This run uses the IHP SG13G2 PDK with a modified .lib file. The gates' delay, capacitance and power values were changed, so the results differ from those of the original IHP SG13G2. The other PDK files (.lef, .gds, wire RC) are unchanged.

==> config.mk <==
export PLATFORM = ihp-sg13g2
export DESIGN_NAME = iram_port_arb_flat
export DESIGN_NICKNAME = d
export VERILOG_FILES = /design/src/rtl/iram_port_arb_if.sv /design/src/rtl/iram_port_arb.sv /design/src/flat_wrapper.sv
export SDC_FILE = /design/constraint.sdc
export NUM_CORES = 1
export LEC_CHECK = 0
export ABC_AREA = 1
export CAP_MARGIN = 20
export CORE_ASPECT_RATIO = 2
export CORE_MARGIN = 20
export CORE_UTILIZATION = 30
export DETAILED_ROUTE_END_ITERATION = 8
export DONT_BUFFER_PORTS = 1
export GPL_TIMING_DRIVEN = 0
export LIB_FILES = /design/modified/sg13g2_stdcell_typ_1p20V_25C.lib
export SETUP_SLACK_MARGIN = 0.1
export SLEW_MARGIN = 15
export SYNTH_ARGS = -nofsm -noshare
export SYNTH_HDL_FRONTEND = slang
export SYNTH_SLANG_ARGS = --single-unit
==> constraint.sdc <==
create_clock -name clk -period 3.3 [get_ports clk]
set_clock_uncertainty 0.15 [all_clocks]
set_input_delay 0.33 -clock clk [delete_from_list [all_inputs] [get_ports clk]]
set_output_delay 0.33 -clock clk [all_outputs]
set_load 0.01 [all_outputs]
==> src/rtl/iram_port_arb_if.sv <==
// iram_port_arb_if: single-beat request/grant port between one RAM master and the arbiter.
interface iram_port_arb_if #(
    parameter int AW = 15,
    parameter int DW = 32
);
    logic          req;
    logic          we;
    logic          lock;
    logic [AW-1:0] addr;
    logic [DW-1:0] wdata;
    logic [3:0]    wem;
    logic          gnt;
    logic          rvalid;
    logic [DW-1:0] rdata;

    modport master (output req, we, lock, addr, wdata, wem, input gnt, rvalid, rdata);
    modport slave  (input req, we, lock, addr, wdata, wem, output gnt, rvalid, rdata);
endinterface

==> src/rtl/iram_port_arb.sv <==
// iram_port_arb: round-robin arbiter with bounded locking between the load/store unit (m0)
// and the loader/debug path (m1) onto the data-side RAM port.
module iram_port_arb #(
    parameter int AW       = 15,
    parameter int DW       = 32,
    parameter int HOLD_MAX = 4
) (
    input  logic          clk,
    input  logic          rst_n,
    iram_port_arb_if.slave m0,
    iram_port_arb_if.slave m1,
    output logic          ram_en,
    output logic          ram_we,
    output logic [AW-1:0] ram_addr,
    output logic [DW-1:0] ram_wdata,
    output logic [3:0]    ram_wem,
    input  logic [DW-1:0] ram_rdata,
    output logic          owner
);
    localparam int HW = $clog2(HOLD_MAX + 1);
    localparam logic [HW-1:0] HMAX = HW'(HOLD_MAX);

    typedef enum logic [1:0] {IDLE, LOCK0, LOCK1} state_t;

    state_t        state, state_nx;
    logic          last, last_nx;
    logic [HW-1:0] hold_cnt, hold_nx;
    logic          lock_own, own_req, oth_req, idle_win, win, any, lock_w;

    always_comb begin
        lock_own = (state == LOCK1);
        own_req  = lock_own ? m1.req : m0.req;
        oth_req  = lock_own ? m0.req : m1.req;
        idle_win = m0.req ? (m1.req & ~last) : 1'b1;
        // A locked owner yields exactly once its hold budget is spent and the other side waits.
        win      = (state != IDLE && own_req) ? (lock_own ^ (hold_cnt == HMAX && oth_req)) : idle_win;
        any      = rst_n & (m0.req | m1.req);
        lock_w   = win ? m1.lock : m0.lock;
        state_nx = IDLE;
        last_nx  = last;
        hold_nx  = '0;
        if (any) begin
            state_nx = lock_w ? (win ? LOCK1 : LOCK0) : IDLE;
            last_nx  = win;
            hold_nx  = (win != last) ? HW'(1) : (hold_cnt == HMAX) ? HMAX : hold_cnt + 1'b1;
        end
    end

    assign m0.gnt    = any & ~win;
    assign m1.gnt    = any & win;
    assign ram_en    = any;
    assign ram_we    = any & (win ? m1.we : m0.we);
    assign ram_addr  = any ? (win ? m1.addr : m0.addr) : '0;
    assign ram_wdata = any ? (win ? m1.wdata : m0.wdata) : '0;
    assign ram_wem   = ram_we ? (win ? m1.wem : m0.wem) : 4'b0;
    assign m0.rdata  = ram_rdata;
    assign m1.rdata  = ram_rdata;
    assign owner     = last;

    always_ff @(posedge clk) begin
        if (!rst_n) begin
            state     <= IDLE;
            last      <= 1'b1;
            hold_cnt  <= '0;
            m0.rvalid <= 1'b0;
            m1.rvalid <= 1'b0;
        end else begin
            state     <= state_nx;
            last      <= last_nx;
            hold_cnt  <= hold_nx;
            m0.rvalid <= m0.gnt & ~m0.we;
            m1.rvalid <= m1.gnt & ~m1.we;
        end
    end
endmodule

==> src/flat_wrapper.sv <==
// flat-port wrapper written by rule: the top's interface ports become plain ports
module iram_port_arb_flat 
#(
    parameter int AW       = 15,
    parameter int DW       = 32,
    parameter int HOLD_MAX = 4
)
  (clk, rst_n, ram_en, ram_we, ram_addr, ram_wdata, ram_wem, ram_rdata, owner, m0_req, m0_we, m0_lock, m0_addr, m0_wdata, m0_wem, m0_gnt, m0_rvalid, m0_rdata, m1_req, m1_we, m1_lock, m1_addr, m1_wdata, m1_wem, m1_gnt, m1_rvalid, m1_rdata);
  iram_port_arb_if #(.AW(AW), .DW(DW)) m0_i ();
  iram_port_arb_if #(.AW(AW), .DW(DW)) m1_i ();
  input  logic clk;
  input  logic rst_n;
  output logic ram_en;
  output logic ram_we;
  output logic [AW-1:0] ram_addr;
  output logic [DW-1:0] ram_wdata;
  output logic [3:0] ram_wem;
  input  logic [DW-1:0] ram_rdata;
  output logic owner;
  input wire logic [$bits(m0_i.req)-1:0] m0_req;
  input wire logic [$bits(m0_i.we)-1:0] m0_we;
  input wire logic [$bits(m0_i.lock)-1:0] m0_lock;
  input wire logic [$bits(m0_i.addr)-1:0] m0_addr;
  input wire logic [$bits(m0_i.wdata)-1:0] m0_wdata;
  input wire logic [$bits(m0_i.wem)-1:0] m0_wem;
  output wire logic [$bits(m0_i.gnt)-1:0] m0_gnt;
  output wire logic [$bits(m0_i.rvalid)-1:0] m0_rvalid;
  output wire logic [$bits(m0_i.rdata)-1:0] m0_rdata;
  input wire logic [$bits(m1_i.req)-1:0] m1_req;
  input wire logic [$bits(m1_i.we)-1:0] m1_we;
  input wire logic [$bits(m1_i.lock)-1:0] m1_lock;
  input wire logic [$bits(m1_i.addr)-1:0] m1_addr;
  input wire logic [$bits(m1_i.wdata)-1:0] m1_wdata;
  input wire logic [$bits(m1_i.wem)-1:0] m1_wem;
  output wire logic [$bits(m1_i.gnt)-1:0] m1_gnt;
  output wire logic [$bits(m1_i.rvalid)-1:0] m1_rvalid;
  output wire logic [$bits(m1_i.rdata)-1:0] m1_rdata;
  assign m0_i.req = m0_req;
  assign m0_i.we = m0_we;
  assign m0_i.lock = m0_lock;
  assign m0_i.addr = m0_addr;
  assign m0_i.wdata = m0_wdata;
  assign m0_i.wem = m0_wem;
  assign m0_gnt = m0_i.gnt;
  assign m0_rvalid = m0_i.rvalid;
  assign m0_rdata = m0_i.rdata;
  assign m1_i.req = m1_req;
  assign m1_i.we = m1_we;
  assign m1_i.lock = m1_lock;
  assign m1_i.addr = m1_addr;
  assign m1_i.wdata = m1_wdata;
  assign m1_i.wem = m1_wem;
  assign m1_gnt = m1_i.gnt;
  assign m1_rvalid = m1_i.rvalid;
  assign m1_rdata = m1_i.rdata;
  iram_port_arb #(.AW(AW), .DW(DW), .HOLD_MAX(HOLD_MAX)) u_core (.clk(clk), .rst_n(rst_n), .m0(m0_i), .m1(m1_i), .ram_en(ram_en), .ram_we(ram_we), .ram_addr(ram_addr), .ram_wdata(ram_wdata), .ram_wem(ram_wem), .ram_rdata(ram_rdata), .owner(owner));
endmodule
==> ihp-sg13g2_excerpts/config.mk <==
# Some lines of ihp-sg13g2/config.mk
# The design's config.mk overrides what is set with ?=.
export DONT_USE_CELLS += \
sg13g2_lgcp_1 \
sg13g2_sighold \
sg13g2_slgcp_1 \
sg13g2_dfrbp_2
export MIN_ROUTING_LAYER    ?= Metal2
export MAX_ROUTING_LAYER    ?= Metal5
==> ihp-sg13g2_excerpts/tech.lef <==
# Some lines of ihp-sg13g2/lef/sg13g2_tech.lef
LAYER Metal1
  TYPE ROUTING ;
  DIRECTION HORIZONTAL ;
  PITCH 0.42 ;
  WIDTH 0.16 ;
END Metal1
LAYER Metal2
  TYPE ROUTING ;
  DIRECTION VERTICAL ;
  PITCH 0.48 ;
  WIDTH 0.20 ;
END Metal2
LAYER Metal3
  TYPE ROUTING ;
  DIRECTION HORIZONTAL ;
  PITCH 0.42 ;
  WIDTH 0.20 ;
END Metal3
LAYER Metal4
  TYPE ROUTING ;
  DIRECTION VERTICAL ;
  PITCH 0.48 ;
  WIDTH 0.20 ;
END Metal4
LAYER Metal5
  TYPE ROUTING ;
  DIRECTION HORIZONTAL ;
  PITCH 0.42 ;
  WIDTH 0.20 ;
END Metal5
# Some lines of ihp-sg13g2/lef/sg13g2_stdcell.lef
SITE CoreSite
  CLASS CORE ;
  SIZE 0.48 BY 3.78 ;
END CoreSite
==> ihp-sg13g2_excerpts/setRC.tcl <==
# Some lines of ihp-sg13g2/setRC.tcl
# kohm/um and pF/um, for estimates until the routed wires are extracted.
set_layer_rc -layer Metal2 -resistance 2.53519E-03 -capacitance 1.69121E-04
set_layer_rc -layer Metal3 -resistance 1.54329E-03 -capacitance 1.82832E-04
set_layer_rc -layer Metal4 -resistance 6.31424E-04 -capacitance 1.66454E-04
set_layer_rc -layer Metal5 -resistance 6.84051E-04 -capacitance 8.57431E-05
set_wire_rc -signal -resistance 2.07259E-03 -capacitance 1.73072E-04
set_wire_rc -clock -resistance 2.48603E-03 -capacitance 1.44812E-04
==> ihp-sg13g2_excerpts/modified/cells.lib <==
/* modified .lib: these are not the original PDK's values */
/* Excerpt of the modified library that the flow read. Cells: for some kinds of gate, the type with
   the most total area after synthesis (run 1). Some cells of the worst setup path after synthesis
   (run 1) are included. Delay tables are given for some arcs of that path, cut to the rows and
   columns near its slews and loads. Of an arc's conditions, only those that set its delay on the
   path are kept. The other tables are samples, cut to their first index points. Other cells,
   attributes and tables are omitted. */
/* /design/modified/sg13g2_stdcell_typ_1p20V_25C.lib (modified) */
library (sg13g2_stdcell_typ_1p20V_25C) {
  delay_model : table_lookup;
  capacitive_load_unit (1,pf);
  leakage_power_unit : "1pW";
  time_unit : "1ns";
  voltage_unit : "1V";
  nom_voltage : 1.2;
  power_lut_template (POWER_7x7ds1) {
    variable_1 : input_transition_time;
    variable_2 : total_output_net_capacitance;
  }
  lu_table_template (TIMING_DELAY_7x7ds1) {
    variable_1 : input_net_transition;
    variable_2 : total_output_net_capacitance;
  }
  power_lut_template (passive_POWER_7x1ds1) {
    variable_1 : input_transition_time;
  }
  cell (sg13g2_a21oi_1) {
    area : 9.072;
    cell_leakage_power : 73.2653;
    pin (Y) {
      direction : "output";
      function : "!((A1*A2)+B1)";
      timing () {
        related_pin : "B1";
        timing_sense : negative_unate;
        timing_type : combinational;
        when : "(A1 * !A2)";
        cell_rise (TIMING_DELAY_7x7ds1) {
          index_1 ("0.0186, 0.0966");
          index_2 ("0.001, 0.0234, 0.039, 0.0648");
          values ( \
            "0.0561998, 0.22591, 0.340944, 0.530555", \
            "0.0907722, 0.270661, 0.38601, 0.576205" \
          );
        }
      }
    }
    pin (A1) {
      direction : "input";
      capacitance : 0.00388796;
      rise_capacitance : 0.00385184;
      fall_capacitance : 0.00392408;
    }
    pin (A2) {
      direction : "input";
      capacitance : 0.00393384;
      rise_capacitance : 0.00399361;
      fall_capacitance : 0.00387408;
    }
    pin (B1) {
      direction : "input";
      capacitance : 0.00371299;
      rise_capacitance : 0.00380395;
      fall_capacitance : 0.00362205;
    }
  }
  cell (sg13g2_buf_1) {
    area : 7.2576;
    cell_leakage_power : 55.1585;
    pin (X) {
      direction : "output";
      function : "A";
      internal_power () {
        related_pin : "A";
        rise_power (POWER_7x7ds1) {
          index_1 ("0.0186, 0.0966");
          index_2 ("0.001, 0.0234, 0.039");
          values ( \
            "0.00960023, 0.010289, 0.0102713", \
            "0.00914432, 0.0097089, 0.00983793" \
          );
        }
      }
    }
    pin (A) {
      direction : "input";
      capacitance : 0.00264817;
      rise_capacitance : 0.00268249;
      fall_capacitance : 0.00261384;
    }
  }
  cell (sg13g2_buf_8) {
    area : 23.5872;
    pin (X) {
      direction : "output";
      function : "A";
      timing () {
        related_pin : "A";
        timing_sense : positive_unate;
        timing_type : combinational;
        cell_rise (TIMING_DELAY_7x7ds1) {
          index_1 ("0.0186, 0.0966");
          index_2 ("0.001, 0.1872, 0.312");
          values ( \
            "0.0558704, 0.128711, 0.172578", \
            "0.0936785, 0.167695, 0.211413" \
          );
        }
      }
    }
    pin (A) {
      direction : "input";
      capacitance : 0.010022;
      rise_capacitance : 0.0101894;
      fall_capacitance : 0.00985458;
    }
  }
  cell (sg13g2_dfrbpq_1) {
    area : 48.9888;
    cell_leakage_power : 306.31;
    pin (Q) {
      direction : "output";
      function : "IQ";
      timing () {
        related_pin : "CLK";
        timing_sense : non_unate;
        timing_type : rising_edge;
        cell_rise (TIMING_DELAY_7x7ds1) {
          index_1 ("0.0186, 0.0966, 0.174");
          index_2 ("0.001, 0.0234");
          values ( \
            "0.176633, 0.250358", \
            "0.219088, 0.293463", \
            "0.248094, 0.322332" \
          );
        }
      }
    }
    pin (CLK) {
      direction : "input";
      capacitance : 0.00293586;
      rise_capacitance : 0.00314751;
      fall_capacitance : 0.00268893;
      internal_power () {
        rise_power (passive_POWER_7x1ds1) {
          index_1 ("0.0186, 0.0966, 0.174");
          values ( \
            "0.0130352, 0.0125794, 0.0126105" \
          );
        }
      }
    }
    pin (D) {
      direction : "input";
      capacitance : 0.0015048;
      rise_capacitance : 0.0014941;
      fall_capacitance : 0.0015155;
    }
    pin (RESET_B) {
      direction : "input";
      capacitance : 0.00539186;
      rise_capacitance : 0.00540239;
      fall_capacitance : 0.00538308;
    }
    ff (IQ,IQN) {
      clear : "RESET_B'";
      clocked_on : "CLK";
      next_state : "D";
    }
  }
  cell (sg13g2_inv_1) {
    area : 5.4432;
    cell_leakage_power : 23.9412;
    pin (Y) {
      direction : "output";
      function : "!(A)";
      timing () {
        related_pin : "A";
        timing_sense : negative_unate;
        timing_type : combinational;
        cell_fall (TIMING_DELAY_7x7ds1) {
          index_1 ("0.0186, 0.0966, 0.174, 0.3294");
          index_2 ("0.001, 0.0234, 0.039");
          values ( \
            "0.0240594, 0.0872993, 0.128996", \
            "0.0480179, 0.142598, 0.188133", \
            "0.0609922, 0.183793, 0.237368", \
            "0.0774014, 0.245436, 0.314549" \
          );
        }
      }
    }
    pin (A) {
      direction : "input";
      capacitance : 0.00295347;
      rise_capacitance : 0.00300678;
      fall_capacitance : 0.00290018;
    }
  }
  cell (sg13g2_nand2_1) {
    area : 7.2576;
    cell_leakage_power : 30.8733;
    pin (Y) {
      direction : "output";
      function : "!(A*B)";
      timing () {
        related_pin : "A";
        timing_sense : negative_unate;
        timing_type : combinational;
        cell_rise (TIMING_DELAY_7x7ds1) {
          index_1 ("0.0186, 0.0966");
          index_2 ("0.001, 0.0234, 0.039");
          values ( \
            "0.0240811, 0.0920719, 0.137902", \
            "0.0463279, 0.137284, 0.184748" \
          );
        }
      }
      internal_power () {
        related_pin : "B";
        rise_power (POWER_7x7ds1) {
          index_1 ("0.0186, 0.0966, 0.174");
          index_2 ("0.001, 0.0234");
          values ( \
            "0.0017647, 0.00189817", \
            "0.00162669, 0.00177502", \
            "0.00173194, 0.00171923" \
          );
        }
      }
    }
    pin (A) {
      direction : "input";
      capacitance : 0.00427118;
      rise_capacitance : 0.00433291;
      fall_capacitance : 0.00420945;
    }
    pin (B) {
      direction : "input";
      capacitance : 0.00440762;
      rise_capacitance : 0.00458212;
      fall_capacitance : 0.0042331;
    }
  }
  cell (sg13g2_nor2_2) {
    area : 10.8864;
    cell_leakage_power : 97.858;
    pin (Y) {
      direction : "output";
      function : "!(A+B)";
      timing () {
        related_pin : "A";
        timing_sense : negative_unate;
        timing_type : combinational;
        cell_rise (TIMING_DELAY_7x7ds1) {
          index_1 ("0.0966, 0.174");
          index_2 ("0.001, 0.0234");
          values ( \
            "0.0683736, 0.149219", \
            "0.0813035, 0.175196" \
          );
        }
      }
    }
    pin (A) {
      direction : "input";
      capacitance : 0.00858891;
      rise_capacitance : 0.00852125;
      fall_capacitance : 0.00865658;
    }
    pin (B) {
      direction : "input";
      capacitance : 0.00829439;
      rise_capacitance : 0.00851166;
      fall_capacitance : 0.00807711;
    }
  }
  cell (sg13g2_o21ai_1) {
    area : 9.072;
    cell_leakage_power : 74.7176;
    pin (Y) {
      direction : "output";
      function : "!((A1+A2)*B1)";
      timing () {
        related_pin : "A1";
        timing_sense : negative_unate;
        timing_type : combinational;
        cell_rise (TIMING_DELAY_7x7ds1) {
          index_1 ("0.0186, 0.0966, 0.174");
          index_2 ("0.001, 0.0234");
          values ( \
            "0.118978, 0.398056", \
            "0.16972, 0.455737", \
            "0.202714, 0.505102" \
          );
        }
      }
    }
    pin (A1) {
      direction : "input";
      capacitance : 0.00337155;
      rise_capacitance : 0.00346418;
      fall_capacitance : 0.00327892;
    }
    pin (A2) {
      direction : "input";
      capacitance : 0.0033406;
      rise_capacitance : 0.00352754;
      fall_capacitance : 0.00315366;
    }
    pin (B1) {
      direction : "input";
      capacitance : 0.00320963;
      rise_capacitance : 0.00329962;
      fall_capacitance : 0.00311964;
    }
  }
  cell (sg13g2_tiehi) {
    area : 7.2576;
    cell_leakage_power : 40.6463;
    pin (L_HI) {
      direction : "output";
      function : "1";
    }
  }
  cell (sg13g2_xor2_1) {
    area : 14.5152;
    cell_leakage_power : 85.0158;
    pin (X) {
      direction : "output";
      function : "(A^B)";
      timing () {
        related_pin : "A";
        timing_sense : non_unate;
        timing_type : combinational;
        cell_rise (TIMING_DELAY_7x7ds1) {
          index_1 ("0.0186, 0.0966, 0.174");
          index_2 ("0.001, 0.0234");
          values ( \
            "0.0933747, 0.303161", \
            "0.13887, 0.35579", \
            "0.166712, 0.400092" \
          );
        }
      }
    }
    pin (A) {
      direction : "input";
      capacitance : 0.00591763;
      rise_capacitance : 0.00598806;
      fall_capacitance : 0.00584719;
    }
    pin (B) {
      direction : "input";
      capacitance : 0.00528968;
      rise_capacitance : 0.00537327;
      fall_capacitance : 0.00520608;
    }
  }
}
Results with the modified .lib:
# Cells and area after synthesis (run 1), for the excerpt's cell types
[synth_cells_by_type]
columns = ["cell_type", "n", "total_area_um2"]
rows = [
  ["nand2_1", 165, 1197.5],
  ["buf_1", 65, 471.7],
  ["dfrbpq_1", 8, 391.9],
  ["inv_1", 13, 70.8],
  ["nor2_2", 3, 32.7],
  ["a21oi_1", 3, 27.2],
  ["buf_8", 1, 23.6],
  ["xor2_1", 1, 14.5],
  ["o21ai_1", 1, 9.1],
  ["tiehi", 1, 7.3],
  ["types not in the excerpt (10)", 25, 243.1],
  ["total", 286, 2489.4],
]

# Cell delays on the worst setup path before layout (run 1)
# No wires, ideal clock.
[synth_path_start]
path_kind = "in2out"
input_arrival_ns = 0.3300
[synth_path_arcs]
columns = ["cell_type", "pins", "edges", "input_transition_ns", "fanout", "load_pF", "cell_delay_ns", "out_arrival_ns"]
rows = [
  ["inv_1", "A -> Y", "rise -> fall", 0.0000, 3, 0.0154, 0.0543, 0.3843],
  ["a21oi_1", "B1 -> Y", "fall -> rise", 0.0589, 5, 0.0268, 0.2739, 0.6582],
  ["inv_1", "A -> Y", "rise -> fall", 0.3118, 2, 0.0118, 0.1539, 0.8121],
  ["nor2_2", "A -> Y", "fall -> rise", 0.1141, 4, 0.0139, 0.1194, 0.9315],
  ["buf_4", "A -> X", "rise -> rise", 0.0898, 10, 0.0508, 0.1502, 1.0817],
  ["buf_8", "A -> X", "rise -> rise", 0.0681, 10, 0.0433, 0.0966, 1.1783],
  ["nand2_1", "A -> Y", "rise -> fall", 0.0368, 1, 0.0042, 0.0525, 1.2308],
  ["nand2_1", "A -> Y", "fall -> rise", 0.0420, 1, 0.0100, 0.0608, 1.2916],
]
[synth_path_end]
t_arrival_ns = 1.2916
t_required_ns = 2.8200
slack_ns = 1.5284

Results with the modified .lib:
==> results of run 1 <==
[kinds of logic after synthesis]
logic type / after synthesis / share of synthesized area (%)
AOI/OAI and AO/OA: 5 / 2.041
other: 1 / 0.2915
xor gates and xnor gates: 1 / 0.5831
DFF: 8 / 15.74
and+or+nand+nor: 182 / 54.45
buffers and inverters: 89 / 26.90
[worst register-to-register path: stages (launching register included)]
cell and delay, ps:
dfrbpq_1 240, nor2_2 110, nand2_1 120, a21oi_2 120
nand2_2 100, nand2_2 130, inv_2 110, nor2_2 160
buf_4 150, inv_2 50, nor2_1 60
[registers in the layout, summed over array words and instances, names as in the netlist]
register and count:
u_core.state 2, u_core.owner 1, u_core.m1.rvalid 1, u_core.m0.rvalid 1, u_core.hold_cnt 3
[layer usage]
layer   up-vias  part of all wire, %
Metal5        -                    0
Metal4        0                  1.5
Metal3       32                   44
Metal2      713                   55
Metal1      823                    -
[worst min path at each step]
stage	start	end	depth (start not counted)
floorplan	m0_we	u_core.m0.rvalid$_SDFF_PN0_	1
global placement	m0_we	u_core.m0.rvalid$_SDFF_PN0_	1
detailed placement	m0_we	u_core.m0.rvalid$_SDFF_PN0_	1
CTS	m0_we	u_core.m0.rvalid$_SDFF_PN0_	1
global route	m0_we	u_core.m0.rvalid$_SDFF_PN0_	1
finish	m0_we	u_core.m0.rvalid$_SDFF_PN0_	1
[stage by stage]
step	cell area, um2	instances	setup slack (ps)	hold slack [ps]
finish	2656	306	713.7	79.67
floorplan	2540	293	1528	243.0
global placement	2540	293	1192	246.7
detailed placement	2613	303	734.8	247.6
CTS	2656	306	639.1	77.15
global route	2656	306	419.2	83.13
[layout make-up]
cell class              count  area [um2]
flip-flops and latches      8       391.9
inverters                  15       85.28
clock buffers               3       43.55
fillers                   602        5307
multi-input cells         188        1421
tie cells                   8       58.06
plain buffers              74       584.2
repair buffers             10       72.58
[placed cells by master (no fill, tap or decap)]
cell type / netlist / layout
a21oi_1: 3 / 3
dfrbpq_1: 8 / 8
nand3_1: 4 / 4
nand2_2: 2 / 2
a21oi_2: 1 / 1
inv_2: 2 / 2
nand4_1: 1 / 1
nor2_1: 4 / 4
nand2b_1: 1 / 1
inv_1: 13 / 13
buf_8: 1 / 1
tiehi: 1 / 8
nor2_2: 3 / 3
nor2b_1: 2 / 2
buf_2: 5 / 5
xor2_1: 1 / 1
nand2_1: 165 / 165
o21ai_1: 1 / 1
buf_4: 3 / 6
buf_1: 65 / 75
[where the power goes]
part           internal [mW]  switching (mW)
Clock                 0.0557          0.0202
Sequential             0.162         0.00380
Combinational         0.0531          0.0925
==> flow_summary.ini, run 1 <==
[detailed_routing]
dr_wl_metal3_um = 4506
via_per_inst = 5.124
drtAntennaViolNets = 0
route.metal4.wl_um = 153
vias = 1568
wl_metal2_um = 5696
routed_wl_um = 10360
wire_per_inst_um = 33.84
drtPass1Iterations = 4
drcViolationCount = 0
dr.first_iter.drc_count = 72

[power_and_ir_drop]
power_uw = 387.5
p_per_area_mw_per_mm2 = 145.9
leakagePower_nw = 222.7
vdd_drop_max_mv = 0.8014

[synth]
synth_top_area_share_pct = 48.10
synth_area_leader_cell = nand2_1
ys_types = 20
syn_inst = 286
ys_seq_area_share_pct = 15.74
avgSynthCellArea_um2 = 8.704
ys_warn_count = 1
synthTopCellsByCount = 165 x nand2_1, 65 x buf_1, 13 x inv_1
synth.most_common_cell = nand2_1
synth_area_leaders = nand2_1 48%, buf_1 19%, dfrbpq_1 16%
yosys_register_bits = 8
synthFlopType = dfrbpq_1
synth_area_mm2 = 0.002489

[layout]
nets = 450
drive_above_1_share_pct = 6.536
areaGrowthSynthToFinish_pct = 6.705
antennaDiodeCount = 0
finish.utilization_pct = 33.36

[sta]
fmax_ghz = 0.3866
maxSlewHeadroom_pct = 83.93
final_max_slew_viol_count = 0
fin_setup_tns_ps = 0
timing.final.crit_period_ps = 2586
finalSetupViolCount = 0
fin_crit_sh_pct = 78.37
rsz0062_at_grt = false
finalHoldViolCount = 0
tightestPinTransition_ps = 403.1
drv_fanout = 0

[floorplanning]
fp.dieH_um = 168.8
die_width_um = 104.4
boundaryPins = 264
tap-cell-count = 0
start_util_pct = 31.26
rows = 33
die_area_mm2 = 0.01763
core_area_mm2 = 0.007963

[cts]
cts.hold.buffers_added = 0
cts_sinks = 8
htreeDepth = 1
cts_tree = built
clock_latency_ps = 160
clk_pin_slew_worst_paths_ps = 40
clk_path_buf_depth = 2
cts_setup_buffers = 0
cts_buffers = 3
root_buffer = buf_4
cts_resized = 0

[run]
drv_cap = 0

[run_status]
status = complete, no violations

[critical_path]
r2r_slack_ps = 1660
critPathKind = reg2out
reg2reg_depth = 10
cpMostUsedCell = nand2_1
cp-end-kind = output pin
critPathTopFamily = simple AND/OR/NAND/NOR gates
endpoint = ram_addr[2]
crit_start = u_core.hold_cnt[0]$_SDFF_PN0_
cpMaxStageDelayCell = dfrbpq_1
regToRegEndpoint = u_core.m1.rvalid$_SDFF_PN0_
startpoint_type = flop
worstPathArrival_ps = 2110
required_ps = 2820
slowest_delay_ps = 240
path_depth = 13
path_cells = nor2_2, nand2_1, a21oi_2, nand2_2, nand2_2, inv_2, nor2_2, buf_4, buf_1, buf_8, buf_1, nand2_1, nand2_1
critPathBufInv = 5
r2r_start = u_core.hold_cnt[0]$_SDFF_PN0_
critPathMaxFanout = 8

[placement]
numPortBuffers = 0
hpwl_um = 9885
place.gp.congestion = 0.6894

[hold_path]
worstHoldPathType = in2reg

[grt]
grt_usage_pct = 7.694
use_metal2_pct = 19.77
metal3_usage_pct = 11.96
grt_max_degree = 9
grt_first_pass_wirelength_um = 13930
top_usage_layer = Metal2
grt_antenna_before_repair = 0
grt_pass1_vias = 1570
grt-ovfl-total = 0
grt_use_metal4_pct = 0
Power figures use the tool's default switching activity.
==> run 2, diff against run 1 <==
--- a/config.mk
+++ b/config.mk
@@ -5,7 +5,7 @@
 export SDC_FILE = /design/constraint.sdc
 export NUM_CORES = 1
 export LEC_CHECK = 0
-export ABC_AREA = 1
+export ABC_AREA = 0
 export CAP_MARGIN = 20
 export CORE_ASPECT_RATIO = 2
 export CORE_MARGIN = 20
==> constraint.sdc (replaced) <==
create_clock -name clk -period 2.3 [get_ports clk]
set_clock_uncertainty 0.15 [all_clocks]
set_input_delay 0.23 -clock clk [delete_from_list [all_inputs] [get_ports clk]]
set_output_delay 0.23 -clock clk [all_outputs]
set_load 0.01 [all_outputs]
Results with the modified .lib:
==> run 2 against run 1 <==
Compared with the run above: power up 60%; die area increased by 9.6%; sequential share of layout area down 2.3 points; critical endpoint is now ram_wem[1]; synthesized cell count fell by 2.8%; largest cell class unchanged; setup slack worse by 530 ps; non-clock buffer count rose by 12; wire length grew 8.8%.
==> flow_summary.ini, run 2 <==
[run_status]
status = complete, no violations

[critical_path]
critPathMaxFanout = 5
path_cells = nor2b_2, a221oi_1, buf_2, a221oi_1, buf_1, buf_1, and3_2, a21o_1
critPathKind = reg2out
slowest_delay_ps = 260
cp-end-kind = output pin
critPathTopFamily = compound AO/OA/AOI/OAI gates
startpoint_type = flop
required_ps = 1920
cpMaxStageDelayCell = and3_2
worstPathArrival_ps = 1730
critPathBufInv = 3

[power_and_ir_drop]
internal-power_uw = 460.9
power_uw = 621.4
leakagePower_nw = 256.5
p_per_area_mw_per_mm2 = 194.4
switching_share_pct = 25.79
vdd_drop_max_mv = 1.036
p_sw_uw = 160.3
power_frac_clock_pct = 17.7
combPwrFrac_pct = 43.4
seqPwrFrac_pct = 38.9

[detailed_routing]
vias = 1562
highest_layer = Metal4
routed_wl_um = 11270
wire_per_inst_um = 36.59
via_per_inst = 5.071
drtPass1Iterations = 4
dr_wl_metal3_um = 4598
drcViolationCount = 0
dr.first_iter.drc_count = 71
wl_metal2_um = 6585
route.metal4.wl_um = 85
drtAntennaViolNets = 0

[synth]
synthTopCellsByCount = 70 x buf_1, 56 x nor2_1, 53 x a21o_1, 53 x inv_1, 8 x dfrbpq_1
yosys_register_bits = 8
synth_top_area_share_pct = 23.72
avgSynthCellArea_um2 = 10.21
ys_types = 20
ys_warn_count = 1
syn_inst = 278
synth_area_leader_cell = a21o_1
synthFlopType = dfrbpq_1
ys_seq_area_share_pct = 13.81
synth.most_common_cell = buf_1
synth_area_leaders = a21o_1 24%, buf_1 18%, nor2_1 14%
synth_area_mm2 = 0.002838

[placement]
numPortBuffers = 0
place.gp.congestion = 0.6394
dp_cells = 296
hpwl_um = 10590

[run]
drv_cap = 0

[layout]
finish.utilization_pct = 35.45
drive_above_1_share_pct = 10.39
areaGrowthSynthToFinish_pct = 12.66
final_common_cell = buf_1
antennaDiodeCount = 0
nets = 452
instances_no_fill = 308
regMostFlops = u_core.hold_cnt
largest_reg_flops = 3
reg_top3 = u_core.hold_cnt (3), u_core.state (2)
final_cell_mix = 74 x buf_1, 56 x nor2_1, 53 x inv_1

[cts]
clk_pin_slew_worst_paths_ps = 30
root_buffer = buf_4
cts_buffers = 3
htreeDepth = 1
cts_tree = built
clock_latency_ps = 160
cts_sinks = 8
clk_path_buf_depth = 2

[floorplanning]
start_util_pct = 31.47
die_width_um = 108.8
boundaryPins = 264
rows = 35
core_area_mm2 = 0.009018
fp.dieH_um = 177.5
tap-cell-count = 0
die_area_mm2 = 0.01931

[grt]
grt-ovfl-total = 0
grt_first_pass_wirelength_um = 14930
grt_usage_pct = 7.481
grt_pass1_vias = 1611
grt_max_degree = 9
grt_antenna_before_repair = 0

[sta]
fmax_ghz = 0.4729
timing.final.crit_period_ps = 2114
final_max_slew_viol_count = 0
fin_crit_sh_pct = 91.93
finalSetupViolCount = 0
maxSlewHeadroom_pct = 88.55
tightestPinTransition_ps = 287.0
finalHoldViolCount = 0
drv_fanout = 0
rsz0062_at_grt = false

[hold_path]
worstHoldPathType = in2reg
-- run 2: through the flow --
step | setup WS (ps) | instance area (um2) | TNS, ps | hold slack [ps]
after floorplan | 379.6 | 2889 | 0 | 139.5
after global placement | 140.4 | 2889 | 0 | 142.8
after detailed placement | -144.9 | 2968 | -3847 | 144.0
after CTS | 106.9 | 3108 | 0 | 8.287
after global routing | 101.0 | 3197 | 0 | 4.962
final | 185.6 | 3197 | 0 | 11.94
-- run 2: cells by family after synthesis --
group,after synthesis,share of synthesized area (%)
buffers and inverters,129,36.89
AND/OR/NAND/NOR,76,20.84
AO/OA/AOI/OAI,62,27.17
flip-flops,8,13.81
XOR/XNOR,2,1.023
other,1,0.2558
-- run 2: what timing repair did --
item	CTS	global route
gates resized for setup	11	21
endpoints found under the setup margin	53	47
pin swaps	10	12
endpoints found under the hold margin	2	0
setup buffers	6	1
hold buffers	2	0
-- run 2: metal layers --
| layer | track usage, % | up-vias |
|---|---|---|
| Metal5 | 0 | - |
| Metal4 | 0 | 0 |
| Metal3 | 10.96 | 20 |
| Metal2 | 20.32 | 700 |
| Metal1 | - | 842 |
-- run 2: worst paths after layout --
kind / startpoint / slack (ps) / endpoint / cells after the start
setup / recovery: u_core.hold_cnt[2]$_SDFF_PP0_ / 190 / ram_wem[1] / 8
hold / removal: m0_lock / 10 / u_core.state[0]$_SDFF_PN0_ / 1
setup reg to reg: u_core.hold_cnt[0]$_SDFF_PN0_ / 630 / u_core.hold_cnt[0]$_SDFF_PN0_ / 8
hold reg to reg: u_core.owner$_SDFFE_PN1P_ / 340 / u_core.hold_cnt[1]$_SDFF_PP0_ / 2
-- run 2: worst reg2reg max path: stages, from the launching register on --
cell	delay (ps)
dfrbpq_2	270
nor2b_2	60
a221oi_1	230
buf_2	150
a221oi_1	130
buf_1	100
buf_1	100
a221oi_1	270
nor2b_1	70
-- run 2: cell type report --
cell class	instances	area (um2)
fill	625	5821
tie	8	58.06
buffer	76	762.0
timing repair buffer	20	248.6
clock buffer	3	43.55
sequential	8	399.2
multi-input combinational	140	1397
inverter	53	288.5
-- run 2: power by group through the flow --
stage / registers [mW] / logic [mW] / clock network (mW)
detailed placement: 0.241 / 0.247 / 0
finish: 0.241 / 0.270 / 0.110
global placement: 0.241 / 0.238 / 0
CTS: 0.240 / 0.260 / 0.112
floorplan: 0.239 / 0.203 / 0
global route: 0.242 / 0.290 / 0.117
